$ cat src/rtl/sd_data_pkg.sv
// Shared types and defaults for the SD data-path controller.
// Holds the controller state encoding and the default counter widths.
package sd_data_pkg;

  localparam int DEFAULT_BLOCK_W   = 8;
  localparam int DEFAULT_TIMEOUT_W = 16;

  typedef enum logic [2:0] {
    ST_IDLE       = 3'd0,
    ST_SETUP      = 3'd1,
    ST_CHECK_FIFO = 3'd2,
    ST_TRANSFER   = 3'd3,
    ST_WAIT_DONE  = 3'd4,
    ST_DONE       = 3'd5
  } data_state_t;

endpackage

$ cat src/rtl/sd_data_ctrl_if.sv
// Request/handshake bundle between a host (master) and the SD data controller (slave).
interface sd_data_ctrl_if import sd_data_pkg::*; #(
  parameter int BLOCK_W   = DEFAULT_BLOCK_W,
  parameter int TIMEOUT_W = DEFAULT_TIMEOUT_W
);

  logic                 NewData;
  logic                 WriteRead;
  logic [BLOCK_W-1:0]   Blocks;
  logic                 MultipleData;
  logic                 Timeout_enable;
  logic [TIMEOUT_W-1:0] Timeout_reg;
  logic                 FIFO_ok;
  logic                 Complete;

  logic                 Send;
  logic                 Idle;
  logic                 Fifo_rd;
  logic                 Fifo_wr;
  logic                 Data_transfer_complete;
  logic                 Timeout;
  logic [BLOCK_W-1:0]   Blocks_left;

  modport master (
    output NewData, WriteRead, Blocks, MultipleData,
           Timeout_enable, Timeout_reg, FIFO_ok, Complete,
    input  Send, Idle, Fifo_rd, Fifo_wr,
           Data_transfer_complete, Timeout, Blocks_left
  );

  modport slave (
    input  NewData, WriteRead, Blocks, MultipleData,
           Timeout_enable, Timeout_reg, FIFO_ok, Complete,
    output Send, Idle, Fifo_rd, Fifo_wr,
           Data_transfer_complete, Timeout, Blocks_left
  );

endinterface

$ cat src/rtl/sd_timeout_cnt.sv
// Per-block timeout supervisor: counts enabled cycles since the last clear
// and flags when the count reaches a nonzero limit.
module sd_timeout_cnt import sd_data_pkg::*; #(
  parameter int TIMEOUT_W = DEFAULT_TIMEOUT_W
) (
  input  logic                 clk,
  input  logic                 rst,
  input  logic                 clear,
  input  logic                 enable,
  input  logic [TIMEOUT_W-1:0] limit,
  output logic                 hit
);

  logic [TIMEOUT_W-1:0] count;
  logic                 active;

  // A zero limit disables supervision entirely rather than matching at once.
  assign active = enable && (limit != '0);

  always_ff @(posedge clk or posedge rst) begin
    if (rst) begin
      count <= '0;
    end else if (clear) begin
      count <= '0;
    end else if (active && (count != '1)) begin
      count <= count + TIMEOUT_W'(1);
    end
  end

  assign hit = active && (count == limit);

endmodule

$ cat src/rtl/sd_data_ctrl.sv
// SD card data-phase controller: sequences FIFO checks, block sends and
// completions for single/multi-block reads and writes, with timeout abort.
module sd_data_ctrl import sd_data_pkg::*; #(
  parameter int BLOCK_W   = DEFAULT_BLOCK_W,
  parameter int TIMEOUT_W = DEFAULT_TIMEOUT_W
) (
  input  logic          clk,
  input  logic          rst,
  sd_data_ctrl_if.slave bus
);

  data_state_t        state;
  logic               armed;
  logic               write_q;
  logic               idle_q;
  logic               send_q;
  logic               fifo_rd_q;
  logic               fifo_wr_q;
  logic               done_q;
  logic               timeout_q;
  logic [BLOCK_W-1:0] blocks_left;

  logic               cnt_clear;
  logic               cnt_enable;
  logic               timeout_hit;

  assign cnt_clear  = (state == ST_TRANSFER);
  assign cnt_enable = (state == ST_WAIT_DONE) && bus.Timeout_enable;

  sd_timeout_cnt #(
    .TIMEOUT_W (TIMEOUT_W)
  ) u_timeout (
    .clk    (clk),
    .rst    (rst),
    .clear  (cnt_clear),
    .enable (cnt_enable),
    .limit  (bus.Timeout_reg),
    .hit    (timeout_hit)
  );

  // armed starts set so the first request after reset is taken immediately;
  // afterwards NewData must be seen low in IDLE before another start.
  always_ff @(posedge clk or posedge rst) begin
    if (rst) begin
      state       <= ST_IDLE;
      armed       <= 1'b1;
      write_q     <= 1'b0;
      idle_q      <= 1'b1;
      send_q      <= 1'b0;
      fifo_rd_q   <= 1'b0;
      fifo_wr_q   <= 1'b0;
      done_q      <= 1'b0;
      timeout_q   <= 1'b0;
      blocks_left <= '0;
    end else begin
      send_q    <= 1'b0;
      fifo_rd_q <= 1'b0;
      fifo_wr_q <= 1'b0;
      done_q    <= 1'b0;
      timeout_q <= 1'b0;

      case (state)
        ST_IDLE: begin
          if (!bus.NewData) begin
            armed <= 1'b1;
          end else if (armed) begin
            armed       <= 1'b0;
            idle_q      <= 1'b0;
            write_q     <= bus.WriteRead;
            blocks_left <= bus.MultipleData ? bus.Blocks : BLOCK_W'(1);
            state       <= ST_SETUP;
          end
        end

        ST_SETUP: begin
          state <= (blocks_left == '0) ? ST_DONE : ST_CHECK_FIFO;
        end

        ST_CHECK_FIFO: begin
          if (bus.FIFO_ok) begin
            state <= ST_TRANSFER;
          end
        end

        ST_TRANSFER: begin
          send_q    <= 1'b1;
          fifo_rd_q <= write_q;
          state     <= ST_WAIT_DONE;
        end

        // Completion is checked first so a same-cycle timeout match loses.
        ST_WAIT_DONE: begin
          if (bus.Complete) begin
            blocks_left <= blocks_left - BLOCK_W'(1);
            fifo_wr_q   <= ~write_q;
            state       <= (blocks_left == BLOCK_W'(1)) ? ST_DONE : ST_CHECK_FIFO;
          end else if (timeout_hit) begin
            timeout_q   <= 1'b1;
            blocks_left <= '0;
            idle_q      <= 1'b1;
            state       <= ST_IDLE;
          end
        end

        ST_DONE: begin
          done_q <= 1'b1;
          idle_q <= 1'b1;
          state  <= ST_IDLE;
        end

        default: begin
          idle_q <= 1'b1;
          state  <= ST_IDLE;
        end
      endcase
    end
  end

  assign bus.Send                   = send_q;
  assign bus.Idle                   = idle_q;
  assign bus.Fifo_rd                = fifo_rd_q;
  assign bus.Fifo_wr                = fifo_wr_q;
  assign bus.Data_transfer_complete = done_q;
  assign bus.Timeout                = timeout_q;
  assign bus.Blocks_left            = blocks_left;

endmodule

$ cat src/flat_wrapper.sv
// flat-port wrapper written by rule: the top's interface ports become plain ports
module sd_data_ctrl_flat import sd_data_pkg::*;
#(
  parameter int BLOCK_W   = DEFAULT_BLOCK_W,
  parameter int TIMEOUT_W = DEFAULT_TIMEOUT_W
)
  (clk, rst, bus_NewData, bus_WriteRead, bus_Blocks, bus_MultipleData, bus_Timeout_enable, bus_Timeout_reg, bus_FIFO_ok, bus_Complete, bus_Send, bus_Idle, bus_Fifo_rd, bus_Fifo_wr, bus_Data_transfer_complete, bus_Timeout, bus_Blocks_left);
  sd_data_ctrl_if #(.BLOCK_W(BLOCK_W), .TIMEOUT_W(TIMEOUT_W)) bus_i ();
  input  logic clk;
  input  logic rst;
  input wire logic [$bits(bus_i.NewData)-1:0] bus_NewData;
  input wire logic [$bits(bus_i.WriteRead)-1:0] bus_WriteRead;
  input wire logic [$bits(bus_i.Blocks)-1:0] bus_Blocks;
  input wire logic [$bits(bus_i.MultipleData)-1:0] bus_MultipleData;
  input wire logic [$bits(bus_i.Timeout_enable)-1:0] bus_Timeout_enable;
  input wire logic [$bits(bus_i.Timeout_reg)-1:0] bus_Timeout_reg;
  input wire logic [$bits(bus_i.FIFO_ok)-1:0] bus_FIFO_ok;
  input wire logic [$bits(bus_i.Complete)-1:0] bus_Complete;
  output wire logic [$bits(bus_i.Send)-1:0] bus_Send;
  output wire logic [$bits(bus_i.Idle)-1:0] bus_Idle;
  output wire logic [$bits(bus_i.Fifo_rd)-1:0] bus_Fifo_rd;
  output wire logic [$bits(bus_i.Fifo_wr)-1:0] bus_Fifo_wr;
  output wire logic [$bits(bus_i.Data_transfer_complete)-1:0] bus_Data_transfer_complete;
  output wire logic [$bits(bus_i.Timeout)-1:0] bus_Timeout;
  output wire logic [$bits(bus_i.Blocks_left)-1:0] bus_Blocks_left;
  assign bus_i.NewData = bus_NewData;
  assign bus_i.WriteRead = bus_WriteRead;
  assign bus_i.Blocks = bus_Blocks;
  assign bus_i.MultipleData = bus_MultipleData;
  assign bus_i.Timeout_enable = bus_Timeout_enable;
  assign bus_i.Timeout_reg = bus_Timeout_reg;
  assign bus_i.FIFO_ok = bus_FIFO_ok;
  assign bus_i.Complete = bus_Complete;
  assign bus_Send = bus_i.Send;
  assign bus_Idle = bus_i.Idle;
  assign bus_Fifo_rd = bus_i.Fifo_rd;
  assign bus_Fifo_wr = bus_i.Fifo_wr;
  assign bus_Data_transfer_complete = bus_i.Data_transfer_complete;
  assign bus_Timeout = bus_i.Timeout;
  assign bus_Blocks_left = bus_i.Blocks_left;
  sd_data_ctrl #(.BLOCK_W(BLOCK_W), .TIMEOUT_W(TIMEOUT_W)) u_core (.clk(clk), .rst(rst), .bus(bus_i));
endmodule
$ cat config.mk
export PLATFORM = ihp-sg13g2
export DESIGN_NAME = sd_data_ctrl_flat
export DESIGN_NICKNAME = d
export VERILOG_FILES = /design/src/rtl/sd_data_pkg.sv /design/src/rtl/sd_data_ctrl_if.sv /design/src/rtl/sd_timeout_cnt.sv /design/src/rtl/sd_data_ctrl.sv /design/src/flat_wrapper.sv
export SDC_FILE = /design/constraint.sdc
export NUM_CORES = 1
export LEC_CHECK = 0
export BUFFER_PORTS_ARGS = -buffer_cell sg13g2_buf_2
export CORE_MARGIN = 20
export CORE_UTILIZATION = 56
export DETAILED_ROUTE_END_ITERATION = 16
export GPL_TIMING_DRIVEN = 0
export PLACE_DENSITY_LB_ADDON = 0.15
export SETUP_SLACK_MARGIN = 0.15
export SLEW_MARGIN = 20
export SYNTH_ARGS = -nofsm -noshare
export SYNTH_HDL_FRONTEND = slang
export SYNTH_SLANG_ARGS = --single-unit
$ cat constraint.sdc
create_clock -name clk -period 1.3 [get_ports clk]
set_input_delay 0.26 -clock clk [delete_from_list [all_inputs] [get_ports clk]]
set_output_delay 0.26 -clock clk [all_outputs]
set_load 0.01 [all_outputs]
* Word level (Yosys, flattened, before mapping)
Cells that the tools add are included.
Operators by class: muxes and demuxes 30, equal/unequal tests 14, reduce and logical (&&, ||, !) cells 14, $add $sub $neg 2, bitwise logic cells 2
Operator list (count):
- two-way mux 8 bit | 5
- two-way mux 16 bit | 2
- two-way mux 3 bit | 7
- adder 16 x 1 -> 16 bit (second input constant) | 1
- equality test 16 bit | 1
- != test 16 bit (second input constant) | 1
- case mux 8 bit (2 select lines) | 1
- nonzero test 16 bit | 1
- case mux 3 bit (5 select lines) | 1
- two-way mux 1 bit | 13
- equality test 8 x 1 -> 1 bit (second input constant) | 1
- zero test 8 bit | 1
- AND reduction 4 bit | 2
- subtractor 8 x 1 -> 8 bit (second input constant) | 1
- equality test 3 x 2 -> 1 bit (second input constant) | 2
- equality test 3 bit (second input constant) | 2
- != test 2 bit (second input constant) | 3
- AND reduction 5 bit | 1
- logical AND 1 bit | 4
- != test 2 x 1 -> 1 bit (second input constant) | 2
- nonzero test 2 bit | 2
- equality test 3 x 1 -> 1 bit (second input constant) | 1
- zero test 3 bit | 1
- != test 3 x 2 -> 1 bit (second input constant) | 1
- 4 further kinds | 5
Storage, ports and cells: bits of input ports 32, output and inout port bits 14, register bits 35

* Logic depth before layout (Yosys ltp)
Gate-level depths: netlist (run 1).
depth in word-level cells 7, gate-level depth with buffers 8, gate-level depth less buffers 5

* Modules after synthesis
A second synthesis (run 1) with hierarchy kept.
Second synthesis, totals: cell total of the unflattened synthesis 237, area, all modules 3808.2 um^2
By module, submodules not included:
- sd_timeout_cnt | instances 1, cells each 126, area an instance 1983.1 um^2
- sd_data_ctrl | instances 1, cells each 111, area an instance 1825.1 um^2

* Worst setup path before layout (run 1)
OpenSTA, ideal clock, no wires.
kind input port to flip-flop, from input bus_Timeout_reg[10], to register u_core.blocks_left[0], in the netlist u_core.bus.Blocks_left[0], data arrival time 1.055 ns, setup time 0.120 ns, setup slack 0.125 ns, cell stages on the path 5, buffers on the path 0, cells stage by stage xnor2_1 -> nand4_1 -> nor4_2 -> a22oi_1 -> mux2_1
On the way: cells in the longest elaborated chain, start to end 5
Ends and longest elaborated chain:
- start, declared | line flat_wrapper.sv:16 | input wire logic [$bits(bus_i.Timeout_reg)-1:0] bus_Timeout_reg;
- nonzero test 16 bit | line sd_timeout_cnt.sv:18 | assign active = enable && (limit != '0);
- logical AND 1 bit | line sd_timeout_cnt.sv:18
- logical AND 1 bit (*) | line sd_timeout_cnt.sv:30 | assign hit = active && (count == limit);
- != test 3 x 2 -> 1 bit (no line) (*)
- AND reduction 4 bit (no line) (*)
- end signal, assigned | line sd_data_ctrl.sv:70 | blocks_left <= bus.MultipleData ? bus.Blocks : BLOCK_W'(1);
- end signal, assigned | line sd_data_ctrl.sv:94 | blocks_left <= blocks_left - BLOCK_W'(1);
- end, declared | line sd_data_ctrl.sv:21 | logic [BLOCK_W-1:0] blocks_left;
Every way passes the cells marked *; elsewhere a longest branch is shown, timed or not. A chain may end at the register's enable or synchronous reset.

* Worst setup path after layout (run 1)
from register u_core.u_timeout.count[2], to register u_core.u_timeout.count[8]
On the way: cells in the longest elaborated chain, start to end 3
Ends and longest elaborated chain:
- start, declared | line sd_timeout_cnt.sv:14 | logic [TIMEOUT_W-1:0] count;
- start signal, assigned | line sd_timeout_cnt.sv:26 | count <= count + TIMEOUT_W'(1);
- adder 16 x 1 -> 16 bit or != test 16 bit (tied branches) | line sd_timeout_cnt.sv:26, sd_timeout_cnt.sv:25
- two-way mux 16 bit or logical AND 1 bit (tied branches) | line sd_timeout_cnt.sv:25 | end else if (active && (count != '1)) begin
- two-way mux 16 bit or nonzero test 2 bit (tied branches)
Parallel ways exist; a longest one is shown, timed or not. The select of a mux whose other input is x is not followed.

==> results of run 1 <==
==> cell usage after synthesis, drive strengths merged (8+ instances only) <==
cell and number:
dfrbpq 35, inv 28, nor2 27, o21ai 19, xnor2 16, nand2 14
nand4 13, buf 12, nand3 12, nor3 12, a22oi 11, a21oi 10
and2 10, a21o 8, a221oi 8, nor4 8
==> metal layers <==
metal	vias to the layer above	wire, um
Metal5	-	0
Metal4	0	793
Metal3	124	3970
Metal2	1109	5210
Metal1	1245	-
==> logic make-up after synthesis <==
logic type | share of synthesized area, %
flip-flops | 42.1
XOR/XNOR | 5.70
AND/OR/NAND/NOR | 28.8
buffers and inverters | 6.10
AO/OA/AOI/OAI | 14.7
multiplexers | 2.67
==> per-stage QoR <==
step | TNS [ps] | hold WS, ps | setup WS [ps]
final | 0 | 170 | 23.1
after global routing | -805 | 148 | -71.4
after CTS | 0 | 158 | 48.1
after floorplan | 0 | 243 | 127
after detailed placement | -3910 | 280 | -229
after global placement | -3760 | 258 | -149
==> final timing paths <==
check                                                    end  slack [ps]  depth (start not counted)
setup / recovery                   u_core.u_timeout.count[8]          20                          6
hold / removal                            u_core.bus.Timeout         170                          2
setup reg to reg                   u_core.u_timeout.count[8]          20                          6
hold reg to reg                           u_core.bus.Fifo_wr         290                          1
max in group asynchronous  u_core.bus.Data_transfer_complete         610                          4
min in group asynchronous          u_core.u_timeout.count[8]         390                          3
==> timing repair <==
action	CTS	global route
pin swaps	15	18
endpoints found under the setup margin	29	30
setup buffers	32	16
resized for setup	40	19
==> cells in the final DEF, fill, tap and decap left out, types with 2 or more instances in the layout <==
cell type,synthesis,layout
dfrbpq_1,35,21
inv_1,28,33
and4_1,4,4
a22oi_1,11,11
or3_1,6,6
buf_2,5,63
xnor2_1,16,16
buf_8,0,8
nand3b_1,3,3
mux2_1,6,6
nand2_1,14,10
o21ai_1,19,19
nor3_1,12,11
nor4_1,7,4
buf_1,7,44
nor4_2,1,4
and3_1,5,5
nand2_2,0,4
dfrbpq_2,0,14
or2_1,4,4
and2_1,10,10
nor2b_1,2,2
nand3_1,12,12
a21o_1,8,8
a221oi_1,8,8
nand4_1,13,13
nor2_2,1,5
nand2b_1,2,2
nor2_1,26,22
buf_4,0,13
a21oi_1,10,10
==> layout make-up <==
type                    count  area (sq um)  share of cell area, %
inverters                  28           152                   2.81
clock inverters             5          27.2                  0.503
clock buffers               9           131                   2.41
flip-flops and latches     35          1740                   32.1
repair buffers            108          1050                   19.3
multi-input cells         201          2180                   40.3
plain buffers              12           138                   2.55
==> report_power, final <==
group | total (W) | internal (W) | switching [W]
clock | 0.000526 | 0.000265 | 0.000261
combinational | 0.00140 | 0.000667 | 0.000734
sequential | 0.00201 | 0.00185 | 0.000158
==> summary.txt, run 1 <==
Power and ir drop
  • Ratio of total power to cell area: 727 nW/um^2
  • Leakage power: 122 nW
  • PnR Total Power: 0.00394 W
  • Peak VDD IR: 0.00560 V

GRT
  • Total grt overflow: 0
  • Pin count of the biggest net entering global routing: 9
  • Grt Metal4 use: 0.840%
  • Busiest layer in global routing: Metal2
  • GR Metal2 Demand/Resource: 23.4%
  • Global-route wire length before repair: 15.3 mm
  • Initial antenna violation count: 0
  • Gr usage total: 8.68%
  • GR Layer Usage Metal3: 12.1%
  • Vias in the first global route: 2407

Drt
  • Final ANT Viol Nets: 0
  • Routed WL: 9.97 mm
  • Post-route DRC violation count: 0
  • Detailed Routing Iterations Pass 1: 4
  • DR vias: 2478
  • Initial DRC Count: 215
  • Vias/cell: 6.23
  • Wire per inst: 25.1 um

Yosys
  • Mean area per synthesized cell: 14.8 sq um
  • Top FF cell, synth: dfrbpq_1
  • Syn Inst Count: 276
  • Cell variety after synth: 28
  • Synthesized area: 4080 sq um
  • Post-synth top area share: 42.1%
  • Synth area leaders: dfrbpq_1 (42%), xnor2_1 (5.7%), nor2_1 (4.6%)
  • Post-synthesis sequential area ratio: 42.1%
  • Syn Nets: 308
  • Post-synthesis register bit count: 35
  • Cell accounting for the most synthesized area: dfrbpq_1
  • Yosys warnings: 1

Flow run
  • Reported max-cap violation count: 0

Worst setup path
  • Critical path fanouts, max: 8
  • CP max stage cell: and4_1
  • RR Startpoint: u_core.u_timeout.count[2]
  • Critical path class: flip-flop to flip-flop
  • Worst path bufs/invs: 2
  • CP delay by family, top: simple AND/OR/NAND/NOR gates
  • Crit path DAT: 1380 ps
  • CP startpoint: u_core.u_timeout.count[2]
  • CP startpoint kind: flip-flop
  • Critical-path cell list: and4_1, and2_1, buf_1, buf_2, nand4_1, mux2_1
  • Critical Path Sink Type: flip-flop
  • Critical Path RT: 1410 ps
  • Worst path max stage delay: 220 ps

Timing
  • Slew @ Worst Pin: 305 ps
  • Post-layout min period: 1280 ps
  • Max-slew violations: 0
  • Max-fanout violation count: 0
  • Final setup violation count: 0
  • Final number of hold-violating endpoints: 0
  • Maximum clock rate: 783 MHz
  • Setup Skew: 6.65 ps
  • Relative slew margins: 87.8%
  • Period utilisation layout: 98.2%
  • RSZ-0062 raised after global routing: true

Floorplan
  • Row count: 21
  • IO Pins: 46
  • Die height: 125 um
  • Die area: 15700 sq um
  • Core region area: 6740 sq um
  • Die X: 125 um
  • # Taps: 0
  • Starting Density: 60.5%

CTS
  • CTS Hold Bufs: 0
  • CTS root buf: buf_4
  • Total CTS buffers: 9
  • Htree depth: 3
  • Worst skew pair latency: 220 ps
  • Clock Pin Slew Worst Setup and Hold Paths: 40 ps
  • CTS tree: done
  • Clk sink count: 35
  • Clk buf depth: 2

Hold path
  • Hold crit path type: primary input to flip-flop
  • Startpoint of the worst hold path: bus_Complete

Final layout
  • Fraction of layout cells with a size suffix above 1: 28.4%
  • Final Cell Area: 5420 sq um
  • Final nets: 427
  • N_diodes: 0
  • Area grow syn2layout: 32.8%
  • Max reg flops: 16
  • Register name with the most flops: u_core.u_timeout.count
  • Fin cells: 398
  • Core Util, Final: 80.3%
  • Fill count: 275

Place
  • DP Cell Count: 336
  • Final Wtd Congestion: 0.511
  • Dpl cell area: 4600 sq um
  • Buffers on Ports: 45
  • Hpwl dp: 6.91 mm

Run status
  • Status: finished clean
No activity file was read; power rests on OpenSTA's default activity.
==> run 2, diff against run 1 <==
--- a/config.mk
+++ b/config.mk
@@ -7,7 +7,7 @@
 export LEC_CHECK = 0
 export BUFFER_PORTS_ARGS = -buffer_cell sg13g2_buf_2
 export CORE_MARGIN = 20
-export CORE_UTILIZATION = 56
+export CORE_UTILIZATION = 35
 export DETAILED_ROUTE_END_ITERATION = 16
 export GPL_TIMING_DRIVEN = 0
 export PLACE_DENSITY_LB_ADDON = 0.15
==> constraint.sdc (replaced) <==
create_clock -name clk -period 1.3 [get_ports clk]
set_input_delay 0.13 -clock clk [delete_from_list [all_inputs] [get_ports clk]]
set_output_delay 0.13 -clock clk [all_outputs]
set_load 0.05 [all_outputs]
==> summary.txt, run 2 (synthesis results as in run 1) <==
Run status
  • Status: complete, but fails checks (was finished clean)
  • Failing checks: setup timing

Drt
  • Post-route DRC violation count: 0 (unchanged)
  • Wire per inst: 26.9 um (was 25.1 um)
  • Detailed Routing Iterations Pass 1: 4 (unchanged)
  • Routed WL: 10.5 mm (was 9.97 mm)
  • Initial DRC Count: 172 (was 215)
  • Vias/cell: 6.14 (was 6.23)
  • DR vias: 2384 (was 2478)
  • Final ANT Viol Nets: 0 (unchanged)

Final layout
  • Fraction of layout cells with a size suffix above 1: 29.6% (was 28.4%)
  • Register name with the most flops: u_core.u_timeout.count (unchanged)
  • N_diodes: 0 (unchanged)
  • Final nets: 417 (was 427)
  • Commonest cells after routing, fill and taps aside: buf_2 (59), buf_1 (38), inv_1 (33) (was buf_2 (63), buf_1 (44), inv_1 (33))
  • Area grow syn2layout: 31.9% (was 32.8%)
  • Max reg flops: 16 (unchanged)
  • Final Cell Area: 5380 sq um (was 5420 sq um)
  • Fill count: 677 (was 275)
  • Commonest non-fill, non-tap cell in the layout: buf_2 (unchanged)

Worst setup path
  • CP startpoint kind: flip-flop (unchanged)
  • Worst path bufs/invs: 5 (was 2)
  • Critical Path Sink Type: flip-flop (unchanged)
  • CP delay by family, top: buffers and inverters (was simple AND/OR/NAND/NOR gates)
  • Critical path fanouts, max: 4 (was 8)
  • R2R Path End: u_core.u_timeout.count[6] (was u_core.u_timeout.count[8])
  • FF-to-FF path depth: 10 (was 6)
  • CP max stage cell: dfrbpq_1 (was and4_1)
  • Flop2flop setup slack: -20 ps (was 20 ps)
  • Critical-path cell list: buf_2, buf_8, nor2_2, nand3_1, buf_4, a221oi_1, buf_2, buf_8, and3_1, mux2_1 (was and4_1, and2_1, buf_1, buf_2, nand4_1, mux2_1)
  • Critical path depth: 10 (was 6)
  • Critical Path RT: 1420 ps (was 1410 ps)
  • RR Startpoint: u_core.state[1] (was u_core.u_timeout.count[2])
  • Critical path class: flip-flop to flip-flop (unchanged)
  • Crit path DAT: 1440 ps (was 1380 ps)
  • Worst path max stage delay: 170 ps (was 220 ps)

Hold path
  • Hold EP: u_core.bus.Timeout (unchanged)
  • Hold depth: 2 (unchanged)
  • Hold crit path type: primary input to flip-flop (unchanged)
  • Startpoint of the worst hold path: bus_Complete (unchanged)

CTS
  • CTS Hold Bufs: 0 (unchanged)
  • Clock Pin Slew Worst Setup and Hold Paths: 50 ps (was 40 ps)
  • Htree depth: 3 (unchanged)
  • Worst skew pair latency: 230 ps (was 220 ps)
  • CTS root buf: buf_4 (unchanged)
  • Total CTS buffers: 9 (unchanged)
  • Clk sink count: 35 (unchanged)
  • CTS tree: done (unchanged)
  • Clk buf depth: 2 (unchanged)

Timing
  • Hold_ws: 50.0 ps (was 170 ps)
  • Period utilisation layout: 101% (was 98.2%)
  • Maximum clock rate: 760 MHz (was 783 MHz)
  • RSZ-0062 raised after global routing: true (unchanged)
  • Max-fanout violation count: 0 (unchanged)
  • Setup ws final: -16.3 ps (was 23.1 ps)
  • Post-layout min period: 1320 ps (was 1280 ps)
  • Final setup violation count: 2 (was 0)
  • Relative slew margins: 89.2% (was 87.8%)
  • Max-slew violations: 0 (unchanged)
  • Final number of hold-violating endpoints: 0 (unchanged)
  • Slew @ Worst Pin: 270 ps (was 305 ps)
  • Setup_tns: -19.7 ps (was 0 ps)
  • Setup Skew: 8.38 ps (was 6.65 ps)

Floorplan
  • Row count: 27 (was 21)
  • IO Pins: 46 (unchanged)
  • Core region area: 11000 sq um (was 6740 sq um)
  • Die X: 148 um (was 125 um)
  • Starting Density: 37.2% (was 60.5%)
  • Die height: 148 um (was 125 um)
  • # Taps: 0 (unchanged)
  • Die area: 21900 sq um (was 15700 sq um)

Power and ir drop
  • Cell internal pwr: 0.00284 W (was 0.00278 W)
  • Leakage power: 376 nW (was 122 nW)
  • Ratio of total power to cell area: 786 nW/um^2 (was 727 nW/um^2)
  • Combinational power share: 39.5% (was 35.6%)
  • Sw frac: 32.8% (was 29.3%)
  • PnR Total Power: 0.00422 W (was 0.00394 W)
  • Clock share of power: 13.0% (was 13.4%)
  • Switching power: 0.00139 W (was 0.00115 W)
  • Peak VDD IR: 0.00674 V (was 0.00560 V)
  • Flop pwr share: 47.5% (was 51.1%)

GRT
  • Vias in the first global route: 2375 (was 2407)
  • Pin count of the biggest net entering global routing: 9 (unchanged)
  • Total grt overflow: 0 (unchanged)
  • Global-route wire length before repair: 15.7 mm (was 15.3 mm)
  • Gr usage total: 6.49% (was 8.68%)
  • Initial antenna violation count: 0 (unchanged)

Place
  • Dpl cell area: 4590 sq um (was 4600 sq um)
  • Hpwl dp: 7.41 mm (was 6.91 mm)
  • Buffers on Ports: 45 (unchanged)
  • Final Wtd Congestion: 0.520 (was 0.511)

Flow run
  • Reported max-cap violation count: 0 (unchanged)
-- run 2: cell types whose count changed in the layout (fill, tap and decap cells not counted), moves of 2 or more --
cell     delta
nor2_2      +2
a21oi_2     +4
buf_2       -4
buf_4       -2
buf_1       -6
a21oi_1     -4
nor2_1      -2
buf_8       +2
-- run 2: metrics by stage --
stage / std cells / util, % / setup WS, ps
2_1_floorplan: 276 / - / 151
3_5_place_dp: 335 / 41.8 / -241
5_1_grt: 388 / 49.0 / -94.7
4_1_cts: 373 / 46.7 / 41.1
3_3_place_gp: 321 / 40.9 / -124
6_report: 388 / 49.0 / -16.3
-- run 2: worst register-to-register path: cells and delay by family (launching register included) --
kind	cells	stage delay [ps]
compound gates	1	90
buf+inv	5	500
flops	1	170
mux	1	160
simple gates	3	280
-- run 2: timing repair --
item / CTS / global route
hold endpoints to repair: 0 / 0
gates resized for setup: 47 / 22
pin swaps: 12 / 19
setup buffers: 24 / 15
endpoints found under the setup margin: 30 / 29
-- run 2: worst max-delay path by stage --
stage	start	endpoint	slack, ps
floorplan	u_core.u_timeout.count[10]	u_core.bus.Blocks_left[0]	150
global placement	u_core.u_timeout.count[8]	u_core.bus.Blocks_left[0]	-120
detailed placement	u_core.state[1]	u_core.bus.Blocks_left[4]	-240
CTS	u_core.state[1]	u_core.u_timeout.count[6]	40
global route	u_core.state[1]	u_core.u_timeout.count[5]	-90
finish	u_core.state[1]	u_core.u_timeout.count[6]	-20
-- run 2: final cells by class --
class                   count  area, sq um  share of cell area, %
clock inverters             5         27.2                  0.506
inverters                  28          152                   2.83
repair buffers             98          982                   18.3
flip-flops and latches     35         1740                   32.3
multi-input cells         201         2210                   41.0
clock buffers               9          131                   2.43
plain buffers              12          140                   2.60
-- run 2: routing by layer --
layer	track usage (%)	routed length (um)
Metal5	0	0
Metal4	0	395
Metal3	10.4	4610
Metal2	16.3	5450
-- run 2: power by group through the flow --
stage | Clock (W) | Sequential, W | Combinational (W)
detailed placement | 0 | 0.00201 | 0.00132
CTS | 0.000567 | 0.00200 | 0.00151
finish | 0.000550 | 0.00201 | 0.00167
global route | 0.000615 | 0.00203 | 0.00179
floorplan | 0 | 0.00217 | 0.000737
global placement | 0 | 0.00203 | 0.00125
==> run 3, diff against run 2 <==
--- a/config.mk
+++ b/config.mk
@@ -5,11 +5,13 @@
 export SDC_FILE = /design/constraint.sdc
 export NUM_CORES = 1
 export LEC_CHECK = 0
+export ABC_AREA = 1
 export BUFFER_PORTS_ARGS = -buffer_cell sg13g2_buf_2
 export CORE_MARGIN = 20
 export CORE_UTILIZATION = 35
 export DETAILED_ROUTE_END_ITERATION = 16
 export GPL_TIMING_DRIVEN = 0
+export MAX_ROUTING_LAYER = Metal4
 export PLACE_DENSITY_LB_ADDON = 0.15
 export SETUP_SLACK_MARGIN = 0.15
 export SLEW_MARGIN = 20
==> summary.txt, run 3 <==
Drt
  • Wire per inst: 23.3 um (was 26.9 um)
  • Metal3 wire length: 4.09 mm (was 4.61 mm)
  • Wl on Metal2: 6.03 mm (was 5.45 mm)
  • Routed WL: 10.6 mm (was 10.5 mm)
  • Vias/cell: 5.48 (was 6.14)
  • Detailed Routing Iterations Pass 1: 4 (unchanged)
  • DR vias: 2488 (was 2384)
  • Max layer used: Metal4 (unchanged)
  • DR WL Metal4: 459 um (was 395 um)
  • Post-route DRC violation count: 0 (unchanged)
  • Initial DRC Count: 165 (was 172)
  • Final ANT Viol Nets: 0 (unchanged)

GRT
  • Vias in the first global route: 2439 (was 2375)
  • Pin count of the biggest net entering global routing: 9 (unchanged)
  • Gr usage total: 9.23% (was 6.49%)
  • Global-route wire length before repair: 15.7 mm (about the same)
  • Total grt overflow: 0 (unchanged)
  • Initial antenna violation count: 0 (unchanged)

Timing
  • Max-fanout violation count: 0 (unchanged)
  • Relative slew margins: 88.2% (was 89.2%)
  • Max-slew violations: 0 (unchanged)
  • Final setup violation count: 30 (was 2)
  • Post-layout min period: 1970 ps (was 1320 ps)
  • Period utilisation layout: 151% (was 101%)
  • Setup Skew: 6.91 ps (was 8.38 ps)
  • Final number of hold-violating endpoints: 0 (unchanged)
  • RSZ-0062 raised after global routing: true (unchanged)
  • Maximum clock rate: 509 MHz (was 760 MHz)
  • Setup ws final: -665 ps (was -16.3 ps)
  • Slew @ Worst Pin: 296 ps (was 270 ps)

Yosys
  • Top FF cell, synth: dfrbpq_1 (unchanged)
  • Yosys warnings: 1 (unchanged)
  • Cell accounting for the most synthesized area: dfrbpq_1 (unchanged)
  • Most frequent cell after synthesis: nand2_1 (was dfrbpq_1)
  • Syn Nets: 315 (was 308)
  • Synth area leaders: dfrbpq_1 (44%), nand2_1 (10%), nand3_1 (7.9%) (was dfrbpq_1 (42%), xnor2_1 (5.7%), nor2_1 (4.6%))
  • Cell variety after synth: 25 (was 28)
  • Synthesized area: 3910 sq um (was 4080 sq um)
  • Mean area per synthesized cell: 13.8 sq um (was 14.8 sq um)
  • Post-synthesis sequential area ratio: 43.9% (was 42.1%)
  • Post-synth top area share: 43.9% (was 42.1%)
  • Post-synthesis register bit count: 35 (unchanged)
  • Most instantiated cells after synthesis: nand2_1 (56), dfrbpq_1 (35), nand3_1 (34) (was dfrbpq_1 (35), inv_1 (28), nor2_1 (26))
  • Syn Inst Count: 283 (was 276)

Place
  • Final Wtd Congestion: 0.632 (was 0.520)
  • Buffers on Ports: 45 (unchanged)
  • Post-Place Setup Slack: -1060 ps (was -241 ps)
  • Hpwl dp: 6.40 mm (was 7.41 mm)
  • Dpl cell area: 4460 sq um (was 4590 sq um)
  • DP Cell Count: 341 (was 335)

Flow run
  • Reported max-cap violation count: 0 (unchanged)

Worst setup path
  • Top cell by count, worst path: buf_1
  • Critical path fanouts, max: 3 (was 4)
  • FF-to-FF path depth: 22 (was 10)
  • Critical path class: flip-flop to flip-flop (unchanged)
  • Worst path max stage delay: 200 ps (was 170 ps)
  • Critical-path cell list: nand2_2, nor3_2, nand4_1, buf_1, buf_1, buf_1, buf_1, buf_1, buf_1, buf_1, buf_1, buf_1, buf_2, buf_2, buf_2, buf_1, buf_1, buf_2, o21ai_1, nor2b_2, nand2_1, nand2_1 (was buf_2, buf_8, nor2_2, nand3_1, buf_4, a221oi_1, buf_2, buf_8, and3_1, mux2_1)
  • CP max stage cell: dfrbpq_2 (was dfrbpq_1)
  • Crit path DAT: 2080 ps (was 1440 ps)
  • Critical Path Sink Type: flip-flop (unchanged)
  • CP startpoint kind: flip-flop (unchanged)
  • Critical Path RT: 1420 ps (about the same)
  • R2R Path End: u_core.u_timeout.count[8] (was u_core.u_timeout.count[6])
  • Flop2flop setup slack: -670 ps (was -20 ps)
  • RR Startpoint: u_core.u_timeout.count[1] (was u_core.state[1])
  • Worst path bufs/invs: 15 (was 5)
  • CP delay by family, top: buffers and inverters (unchanged)

Final layout
  • Fin cells: 454 (was 388)
  • Fill count: 619 (was 677)
  • Commonest cells after routing, fill and taps aside: buf_1 (72), buf_2 (72), nand2_1 (39) (was buf_2 (59), buf_1 (38), inv_1 (33))
  • Register name with the most flops: u_core.u_timeout.count (unchanged)
  • Area grow syn2layout: 49.6% (was 31.9%)
  • Multi-input gate area: 2030 sq um (was 2210 sq um)
  • N_diodes: 0 (unchanged)
  • Final nets: 482 (was 417)
  • Sequential cell area: 1730 sq um (was 1740 sq um)
  • Max reg flops: 16 (unchanged)
  • Final Cell Area: 5850 sq um (was 5380 sq um)
  • Fraction of layout cells with a size suffix above 1: 32.6% (was 29.6%)

Power and ir drop
  • Sw frac: 32.0% (was 32.8%)
  • Switching power: 0.00131 W (was 0.00139 W)
  • Leakage power: 342 nW (was 376 nW)
  • Clock share of power: 13.7% (was 13.0%)
  • Ratio of total power to cell area: 697 nW/um^2 (was 786 nW/um^2)
  • Combinational power share: 39.5% (about the same)
  • Flop pwr share: 46.9% (was 47.5%)
  • Cell internal pwr: 0.00277 W (was 0.00284 W)
  • Peak VDD IR: 0.0101 V (was 0.00674 V)

Floorplan
  • Core region area: 10700 sq um (was 11000 sq um)
  • # Taps: 0 (unchanged)
  • IO Pins: 46 (unchanged)
  • Die height: 146 um (was 148 um)
  • Starting Density: 36.4% (was 37.2%)
  • Row count: 27 (unchanged)
  • Die area: 21200 sq um (was 21900 sq um)
  • Die X: 146 um (was 148 um)

CTS
  • Clk buf depth: 2 (unchanged)
  • CTS tree: done (unchanged)
  • Clock Pin Slew Worst Setup and Hold Paths: 50 ps (about the same)
  • Worst skew pair latency: 230 ps (about the same)
  • Clk sink count: 35 (unchanged)
  • CTS root buf: buf_4 (unchanged)
  • Htree depth: 3 (unchanged)
  • Total CTS buffers: 9 (unchanged)

Hold path
  • Hold depth: 2 (unchanged)
  • Startpoint of the worst hold path: bus_Complete (unchanged)
  • Hold EP: u_core.bus.Timeout (unchanged)
  • Hold crit path type: primary input to flip-flop (unchanged)

Run status
  • Failing checks: setup timing (unchanged)
  • Status: complete, but fails checks (unchanged)
run 3: cell count changes after synthesis, moves of 7 or more:
cell,before,now
a22oi_1,11,1
nand3_1,12,34
nand2_1,14,56
a221oi_1,8,1
xor2_1,0,10
and2_1,10,2
run 3: metrics by stage:
step / util [%] / total power (W) / setup TNS [ps] / hold WS, ps
2_1_floorplan: - / 0.00271 / -6740 / 186
3_3_place_gp: 40.7 / 0.00303 / -15530 / 241
3_5_place_dp: 41.6 / 0.00306 / -20940 / 243
4_1_cts: 52.1 / 0.00402 / -9100 / 20.8
5_1_grt: 54.5 / 0.00430 / -16610 / 4.88
6_report: 54.5 / 0.00407 / -13750 / 32.7
run 3: worst max-delay path by stage:
stage                              startpoint                         end  slack (ps)  depth (start not counted)
detailed placement  u_core.u_timeout.count[0]   u_core.u_timeout.count[5]       -1060                         13
CTS                 u_core.u_timeout.count[0]   u_core.u_timeout.count[8]        -500                         22
global placement    u_core.u_timeout.count[0]   u_core.u_timeout.count[5]        -850                         12
global route        u_core.u_timeout.count[2]   u_core.u_timeout.count[8]        -770                         22
floorplan           u_core.u_timeout.count[1]  u_core.u_timeout.count[10]        -460                         12
finish              u_core.u_timeout.count[1]   u_core.u_timeout.count[8]        -670                         22
run 3: kinds of logic after synthesis:
kind of cell           Yosys count  synth area share (%)
AND/OR/NAND/NOR                155                  33.3
buffers and inverters           41                  7.33
XOR/XNOR                        22                  8.17
AO/OA/AOI/OAI                   30                  7.33
flip-flops                      35                  43.9
run 3: cell type report:
type                       count  share of cell area, %
sequential                    35                   29.6
multi-input combinational    207                   34.7
inverter                      34                   3.66
clock buffer                  10                   2.36
clock inverter                 5                  0.465
buffer                         7                   1.99
timing repair buffer         156                   27.2
run 3: what timing repair did:
item / 4_1_cts / 5_1_grt
pin swaps: 29 / 19
setup buffers: 88 / 10
cloned: 0 / 0
gates resized for setup: 54 / 40
setup endpoints to repair: 28 / 30
hold buffers: 0 / 0
run 3: worst register-to-register path: stages, from the launching register on:
cell      delay (ps)
dfrbpq_2         200
nand2_2           70
nor3_2           100
nand4_1          150
buf_1            110
buf_1             70
buf_1             60
buf_1             70
buf_1             70
buf_1             60
buf_1             60
buf_1             60
buf_1             60
buf_2             70
buf_2             70
buf_2             70
buf_1             60
buf_1             60
buf_2             80
o21ai_1           90
nor2b_2          120
nand2_1           50
nand2_1           40
run 3: power groups by stage:
stage | Sequential, W | Clock (W) | Combinational (W)
floorplan | 0.00208 | 0 | 0.000631
global placement | 0.00193 | 0 | 0.00110
detailed placement | 0.00193 | 0 | 0.00113
CTS | 0.00191 | 0.000574 | 0.00154
global route | 0.00193 | 0.000631 | 0.00174
finish | 0.00191 | 0.000556 | 0.00161
run 3: routing by layer:
layer   GRT usage (%)  vias up
Metal1              -     1296
Metal2           17.8     1111
Metal3           9.60       81
Metal4          0.130        0
Metal5              -        -
